File: src/rtl/traffic_pkg.sv
// Shared types and constants for the junction signal phase scheduler.
package traffic_pkg;

  typedef enum logic [1:0] {
    PH_CLEAR = 2'd0,
    PH_GREEN = 2'd1,
    PH_AMBER = 2'd2
  } phase_e;

  // Per-board light pattern {Red, Orange, LeftG, FrontG, RightG}
  localparam logic [4:0] LT_RED   = 5'b10000;
  localparam logic [4:0] LT_AMBER = 5'b01000;
  localparam logic [4:0] LT_GREEN = 5'b00111;

  localparam logic [1:0] BRD_B = 2'd0;
  localparam logic [1:0] BRD_L = 2'd1;
  localparam logic [1:0] BRD_F = 2'd2;
  localparam logic [1:0] BRD_R = 2'd3;

  function automatic logic [1:0] lowest_set(input logic [3:0] v);
    logic [1:0] r;
    if (v[0]) begin
      r = BRD_B;
    end else if (v[1]) begin
      r = BRD_L;
    end else if (v[2]) begin
      r = BRD_F;
    end else begin
      r = BRD_R;
    end
    return r;
  endfunction

endpackage

File: src/rtl/next_board_sel.sv
// Picks the board for the next green: emergency, then priority, then round-robin.
module next_board_sel
  import traffic_pkg::*;
(
  input  logic [3:0] emer_req,
  input  logic [3:0] pri_req,
  input  logic [1:0] rr_ptr,
  output logic [1:0] sel,
  output logic       sel_emer,
  output logic       sel_rr
);

  // Fixed-priority arbitration between request classes
  always_comb begin
    sel      = rr_ptr;
    sel_emer = 1'b0;
    sel_rr   = 1'b0;
    if (|emer_req) begin
      sel      = lowest_set(emer_req);
      sel_emer = 1'b1;
    end else if (|pri_req) begin
      sel      = lowest_set(pri_req);
    end else begin
      sel      = rr_ptr;
      sel_rr   = 1'b1;
    end
  end

endmodule

File: src/rtl/signal_phase_scheduler.sv
// GREEN -> AMBER -> CLEAR sequencer for four junction boards.
// Optional EMER_PREEMPT_EN: an emergency on another board cuts green short once MIN_GREEN ticks elapsed.
module signal_phase_scheduler
  import traffic_pkg::*;
#(
  parameter int GREEN_T   = 16,
  parameter int AMBER_T   = 4,
  parameter int CLEAR_T   = 2,
  parameter int MIN_GREEN = 4,
  parameter int CNT_W     = 6
) (
  input  logic             clk,
  input  logic             reset,
  input  logic             tick,
  input  logic [3:0]       pri_req,
  input  logic [3:0]       emer_req,
  output logic [19:0]      lights,
  output logic [1:0]       cur_board,
  output logic [1:0]       phase,
  output logic [CNT_W-1:0] remain,
  output logic             emer_active,
  output logic             served
);

`ifdef EMER_PREEMPT_EN
  localparam bit PREEMPT_EN = 1'b1;
`else
  localparam bit PREEMPT_EN = 1'b0;
`endif

  localparam logic [CNT_W-1:0] GREEN_LD = CNT_W'(GREEN_T);
  localparam logic [CNT_W-1:0] AMBER_LD = CNT_W'(AMBER_T);
  localparam logic [CNT_W-1:0] CLEAR_LD = CNT_W'(CLEAR_T);
  localparam logic [CNT_W-1:0] ONE      = CNT_W'(1);
  // remain at or below this means the coming tick completes MIN_GREEN ticks of green
  localparam logic [CNT_W-1:0] PREEMPT_REM = CNT_W'(GREEN_T - MIN_GREEN + 1);

  phase_e           phase_q, phase_d;
  logic [CNT_W-1:0] remain_q, remain_d;
  logic [1:0]       cur_board_q, cur_board_d;
  logic [1:0]       rr_ptr_q, rr_ptr_d;
  logic             emer_active_q, emer_active_d;
  logic             served_q, served_d;
  logic [19:0]      lights_q, lights_d;

  logic [1:0]       sel_s;
  logic             sel_emer_s, sel_rr_s, preempt_s;
  logic [3:0]       other_emer_s;

  next_board_sel u_sel (
    .emer_req (emer_req),
    .pri_req  (pri_req),
    .rr_ptr   (rr_ptr_q),
    .sel      (sel_s),
    .sel_emer (sel_emer_s),
    .sel_rr   (sel_rr_s)
  );

  assign other_emer_s = emer_req & ~(4'b0001 << cur_board_q);
  assign preempt_s    = PREEMPT_EN && (|other_emer_s) && (remain_q <= PREEMPT_REM);

  // Phase FSM and countdown; everything except served waits for tick
  always_comb begin
    phase_d       = phase_q;
    remain_d      = remain_q;
    cur_board_d   = cur_board_q;
    rr_ptr_d      = rr_ptr_q;
    emer_active_d = emer_active_q;
    served_d      = 1'b0;
    if (tick) begin
      case (phase_q)
        PH_CLEAR: begin
          if (remain_q == ONE) begin
            phase_d       = PH_GREEN;
            remain_d      = GREEN_LD;
            cur_board_d   = sel_s;
            emer_active_d = sel_emer_s;
            served_d      = 1'b1;
            rr_ptr_d      = sel_rr_s ? (rr_ptr_q + 2'd1) : rr_ptr_q;
          end else begin
            remain_d = remain_q - ONE;
          end
        end
        PH_GREEN: begin
          if (remain_q == ONE) begin
            if (emer_req[cur_board_q]) begin
              emer_active_d = 1'b1;
            end else begin
              phase_d  = PH_AMBER;
              remain_d = AMBER_LD;
            end
          end else if (preempt_s) begin
            phase_d  = PH_AMBER;
            remain_d = AMBER_LD;
          end else begin
            remain_d = remain_q - ONE;
          end
        end
        PH_AMBER: begin
          if (remain_q == ONE) begin
            phase_d  = PH_CLEAR;
            remain_d = CLEAR_LD;
          end else begin
            remain_d = remain_q - ONE;
          end
        end
        default: begin
          phase_d  = PH_CLEAR;
          remain_d = CLEAR_LD;
        end
      endcase
    end else begin
      phase_d = phase_q;
    end
  end

  // Light decode from the next state so lights stay registered
  always_comb begin
    lights_d = {4{LT_RED}};
    for (int n = 0; n < 4; n++) begin
      if (cur_board_d == 2'(n) && phase_d == PH_GREEN) begin
        lights_d[5*n +: 5] = LT_GREEN;
      end else if (cur_board_d == 2'(n) && phase_d == PH_AMBER) begin
        lights_d[5*n +: 5] = LT_AMBER;
      end else begin
        lights_d[5*n +: 5] = LT_RED;
      end
    end
  end

  // State registers with synchronous reset to an all-red clearance
  always_ff @(posedge clk) begin
    if (reset) begin
      phase_q       <= PH_CLEAR;
      remain_q      <= CLEAR_LD;
      cur_board_q   <= BRD_B;
      rr_ptr_q      <= BRD_B;
      emer_active_q <= 1'b0;
      served_q      <= 1'b0;
      lights_q      <= {4{LT_RED}};
    end else begin
      phase_q       <= phase_d;
      remain_q      <= remain_d;
      cur_board_q   <= cur_board_d;
      rr_ptr_q      <= rr_ptr_d;
      emer_active_q <= emer_active_d;
      served_q      <= served_d;
      lights_q      <= lights_d;
    end
  end

  assign lights      = lights_q;
  assign cur_board   = cur_board_q;
  assign phase       = phase_q;
  assign remain      = remain_q;
  assign emer_active = emer_active_q;
  assign served      = served_q;

endmodule
File: config.mk
export PLATFORM = ihp-sg13g2
export DESIGN_NAME = signal_phase_scheduler
export DESIGN_NICKNAME = d
export VERILOG_FILES = /design/src/rtl/traffic_pkg.sv /design/src/rtl/next_board_sel.sv /design/src/rtl/signal_phase_scheduler.sv
export SDC_FILE = /design/constraint.sdc
export NUM_CORES = 1
export LEC_CHECK = 0
export BUFFER_PORTS_ARGS = -buffer_cell sg13g2_buf_2
export CORE_UTILIZATION = 50
export DETAILED_ROUTE_END_ITERATION = 10
export PLACE_DENSITY = 0.79
export SLEW_MARGIN = 0
export SYNTH_ARGS = -nofsm -noshare
export SYNTH_HDL_FRONTEND = slang
export SYNTH_SLANG_ARGS = --single-unit
File: constraint.sdc
create_clock -name clk -period 1.4 [get_ports clk]
set_input_delay 0.14 -clock clk [delete_from_list [all_inputs] [get_ports clk]]
set_output_delay 0.14 -clock clk [all_outputs]
set_load 0.01 [all_outputs]
==> results of run 1 <==
-- logic make-up after synthesis --
logic type / share of synthesized area (%)
XOR/XNOR: 2.35
multiplexers: 3.01
AO/OA/AOI/OAI: 11.3
AND/OR/NAND/NOR: 25.5
flip-flops: 51.5
buffers and inverters: 6.09
other: 0.293
-- where the power goes --
| group | internal [W] | switching (W) |
|---|---|---|
| Sequential | 0.00100 | 0.0000106 |
| Combinational | 0.0000445 | 0.0000627 |
| Clock | 0.000136 | 0.000149 |
-- synth_stat cells (all sizes together) (4+ instances only) --
cell,instances
xnor2,4
nand2b,6
nor2,26
dfrbpq,26
nor2b,5
a22oi,4
inv,11
buf,12
a21oi,9
o21ai,8
and3,5
nand2,6
-- worst max-delay path, stage by stage, from the launching register on --
cell      delay (ns)
dfrbpq_1        0.24
nor2b_2         0.16
nand4_1         0.24
nor2_1          0.23
mux2_1          0.21
nor2_1          0.06
-- cell type report --
type                            instances  area (um^2)
Multi-Input combinational cell        102         1040
Sequential cell                        26         1270
Fill cell                             257         1700
Clock buffer                            5         72.6
Tie cell                               26          189
Clock inverter                          2         10.9
Timing Repair Buffer                   47          417
Inverter                               11         59.9
-- worst min-delay path by stage --
stage / cells past startpoint / end / from
6_report: 2 / phase[1] / reset
2_1_floorplan: 2 / remain[0] / tick
3_5_place_dp: 2 / emer_active / emer_active
3_3_place_gp: 2 / emer_active / emer_active
4_1_cts: 2 / phase[1] / reset
5_1_grt: 2 / phase[1] / reset
-- per-layer routing --
metal / up-vias / routed length (um)
Metal5: - / 0
Metal3: 18 / 1720
Metal1: 638 / -
Metal4: 0 / 102
Metal2: 519 / 2730
-- state kept, by name (all words and copies together) (netlist names) --
name and flops:
rr_ptr_q 2, served 1, emer_active 1, phase 2, cur_board 2, remain 6
lights 12
-- stage by stage --
step | hold slack, ns | power (W) | area (um^2)
global route | 0.137 | 0.00146 | 3070
floorplan | 0.271 | 0.00109 | 2660
global placement | 0.304 | 0.00113 | 2980
finish | 0.142 | 0.00141 | 3070
detailed placement | 0.310 | 0.00113 | 2980
CTS | 0.131 | 0.00142 | 3070
==> metrics.csv, run 1 <==
metric,value,unit
Area contributors post-synth,"dfrbpq_1 51%, nor2_1 7.0%, a21oi_1 3.3%",
Yosys reg bits,26,
TritonCTS Buffers,5,
max-fanout violation count,0,
setup TNS,0,ns
die width,105,um
placed insts,212,
peak supply drop,0.00438,V
Yosys top cell by area,dfrbpq_1,
Tapcells,0,
dpl ws,0.181,ns
I/O Buffers,42,
Syn Area/Cell,16.3,um^2
"Seq/Total Area, Yosys",51.5,%
setup ws final,0.151,ns
GRT Max-Usage Layer,Metal2,
Metal3 Usage GRT,8.38,%
maxcap violations,0,
antenna cells,0,
Initial Utilization,51.9,%
clock-pin slew on the worst setup and hold paths,0.05,ns
Max Buffers Root-to-Sink,2,
Lkg Pwr,119,nW
gr ovfl total,0,
CP Capture Type,register,
Layout Area Growth over Synthesis,23.9,%
Initial DRT Pass Iterations,4,
Iteration-0 DRC Markers,87,
Synth Flop Type,dfrbpq_1,
Synth cell types,30,
Worst setup endpoint,cur_board[0],
clk_skew,0.00545,ns
routability cong.,0.459,
Post-CTS Setup Repair Bufs,0,
Final Util,64.3,%
RSZ-0062 raised after global routing,false,
Worst R2R Path Depth,5,
Worst Hold Class,primary input to register,
Row Count,18,
post-synth top area share,51.5,%
first-pass GRT wire length,7540,um
most frequent cells in the layout,"42 x buf_2, 26 x dfrbpq_1, 26 x tiehi",
layout cell share with drive strength beyond 1,23.3,%
Max Freq,0.801,GHz
internal reg-to-reg setup slack,0.15,ns
vias in the first global route,1269,
Critical Path RT,1.47,ns
overall routing resource usage,6.21,%
DRC,0,
post-CTS sizing,0,
hold-fix buffer count after cts,0,
Tcrit/Tclk final,89.2,%
Boundary Pins,43,
Reg2Reg Launch Point,remain[0],
drt via density,5.37,
DRT Wirelength,4550,um
worst flop-to-flop path endpoint,cur_board[0],
arrival time at the worst endpoint,1.32,ns
DP HPWL,3740,um
routed via count,1175,
Cells after Synth,152,
crit path kind,register to register,
core area,4770,um^2
final setup fails,0,
die area,11100,um^2
CTS root buffer,buf_4,
max-slew violations,0,
initial antenna violation count,0,
Final Hold Fails,0,
clock sinks,26,
"most common cell after layout, fill and taps aside",buf_2,
status,"complete, no violations",
Die Y,105,um
WL/cell,20.8,um
Period minus WS final,1.25,ns
Worst Max-Slew Pin Slew,0.240,ns
Post-DRT Antenna Nets,0,
Post-Syn Area,2470,um^2
P per Cell Area,458,nW/um^2
crit start category,register,
Skew-Pair Late Insertion Delay,0.19,ns
Final #Nets,230,
grt Metal4 use,0,%
largest net degree at the start of global routing,9,
CP Launch Point,remain[0],
count of warnings emitted by yosys,1,
Slew HR,90.4,%
crit path max fanout,6,
htree depth,2,
Non-Filler Instances,219,
Metal2 global-route usage,17.7,%
TritonCTS clock tree,built,
(Power assumes the default switching activity.)
==> run 2: changes to the inputs <==
RECOVER_POWER = 25   (was not set)
==> run 2 against run 1 <==
Cell count did not move. Critical path depth unchanged. Register-to-register slack about the same. Non-clock buffer count unchanged. Worst hold slack better by 0.0013 ns. Combinational power about the same. Clock skew is essentially flat. Largest cell class unchanged. Largest power group unchanged. Highest routed layer unchanged.
==> metrics.csv, run 2 (synthesis gave the netlist of run 1 again) <==
metric,value,unit
Max Freq,0.801,GHz
Tot Pwr,0.00140,W
max-slew violations,0,
maxcap violations,0,
"Cell Area, Placed",2980,um^2
Post-CTS Setup Repair Bufs,0,
routed via count,1169,
Max Buffers Root-to-Sink,2,
status,"complete, no violations",
hold-fix buffer count after cts,0,
Boundary Pins,43,
clock-pin slew on the worst setup and hold paths,0.05,ns
wire length on Metal4,91,um
die width,105,um
overall routing resource usage,6.21,%
setup TNS,0,ns
Tcrit/Tclk final,89.2,%
drt via density,5.34,
crit start category,register,
crit path kind,register to register,
Hold EP,phase[1],
most frequent cells in the layout,"28 x buf_2, 26 x dfrbpq_1, 26 x tiehi",
Die Y,105,um
max-fanout violation count,0,
Row Count,18,
Iteration-0 DRC Markers,103,
Final Hold Fails,0,
gr ovfl total,0,
Worst Hold Class,primary input to register,
vias in the first global route,1269,
Post-DRT Antenna Nets,0,
largest net degree at the start of global routing,9,
WL Metal3,1710,um
crit path max fanout,6,
Worst Max-Slew Pin Slew,0.240,ns
Skew-Pair Late Insertion Delay,0.19,ns
Critical Path RT,1.47,ns
"most common cell after layout, fill and taps aside",buf_2,
clock sinks,26,
CTS root buffer,buf_4,
die area,11100,um^2
DRT Wirelength,4550,um
Multi-input gate area,1040,um^2
CP Capture Type,register,
Layout Area Growth over Synthesis,22.9,%
Fill cells,264,
arrival time at the worst endpoint,1.32,ns
Lkg Pwr,118,nW
core area,4770,um^2
first-pass GRT wire length,7540,um
area occupied by registers,1270,um^2
DP HPWL,3740,um
Slew HR,90.4,%
clk_skew,0.00540,ns
Initial DRT Pass Iterations,4,
Initial Utilization,51.9,%
TritonCTS Buffers,5,
Period minus WS final,1.25,ns
final setup fails,0,
htree depth,2,
Reg2Reg Launch Point,remain[0],
peak supply drop,0.00438,V
fin area,3040,um^2
TritonCTS clock tree,built,
Non-Filler Instances,219,
routability cong.,0.459,
RSZ-0062 raised after global routing,false,
layout cell share with drive strength beyond 1,16.9,%
hold path cells,2,
Worst R2R Path Depth,5,
P per Cell Area,462,nW/um^2
WL/cell,20.8,um
internal reg-to-reg setup slack,0.15,ns
DRC,0,
Final #Nets,230,
worst hold path startpoint,reset,
number of flip-flops in the largest register,12,
worst flop-to-flop path endpoint,cur_board[0],
post-CTS sizing,0,
I/O Buffers,42,
Metal2 wire length,2740,um
placed insts,212,
Tapcells,0,
initial antenna violation count,0,
antenna cells,0,
-- run 2: cell types whose count changed in the layout (fill, tap and decap cells not counted) --
cell / previous run / this run
buf_1: 5 / 19
buf_2: 42 / 28
-- run 2: critical path, stage by stage (launching register included) --
cell      delay [ns]
dfrbpq_1        0.24
nor2b_2         0.16
nand4_1         0.24
nor2_1          0.23
mux2_1          0.21
nor2_1          0.06
-- run 2: layout make-up --
cell class	instances	share of cell area (%)
flip-flops and latches	26	41.9
multi-input cells	102	34.3
repair buffers	47	12.9
tie cells	26	6.21
clock buffers	5	2.39
inverters	11	1.97
clock inverters	2	0.358
-- run 2: stage by stage --
step	util, %	worst slack [ns]	hold slack [ns]
floorplan	-	0.291	0.271
global placement	62.6	0.236	0.304
detailed placement	62.6	0.181	0.310
CTS	64.3	0.158	0.131
global route	63.8	0.0359	0.137
finish	63.8	0.151	0.144
-- run 2: how the worst max path moves through the flow --
| stage | from | to |
|---|---|---|
| 3_3_place_gp | remain[0] | cur_board[0] |
| 2_1_floorplan | remain[0] | cur_board[0] |
| 4_1_cts | remain[0] | cur_board[0] |
| 5_1_grt | remain[0] | cur_board[0] |
| 3_5_place_dp | remain[0] | cur_board[0] |
| 6_report | remain[0] | cur_board[0] |
-- run 2: routing by layer --
layer   vias to the layer above  share of wire (%)  global-route usage, %
Metal4                        0                2.0                      0
Metal2                      514                 60                   17.7
Metal1                      637                  -                      -
Metal5                        -                  0                      0
Metal3                       18                 38                   8.38
-- run 2: report_power, final --
| part | total (W) | switching (W) | internal (W) |
|---|---|---|---|
| Combinational | 0.000106 | 0.0000626 | 0.0000438 |
| Sequential | 0.00101 | 0.0000105 | 0.00100 |
| Clock | 0.000286 | 0.000149 | 0.000136 |
| Total | 0.00140 | 0.000222 | 0.00118 |
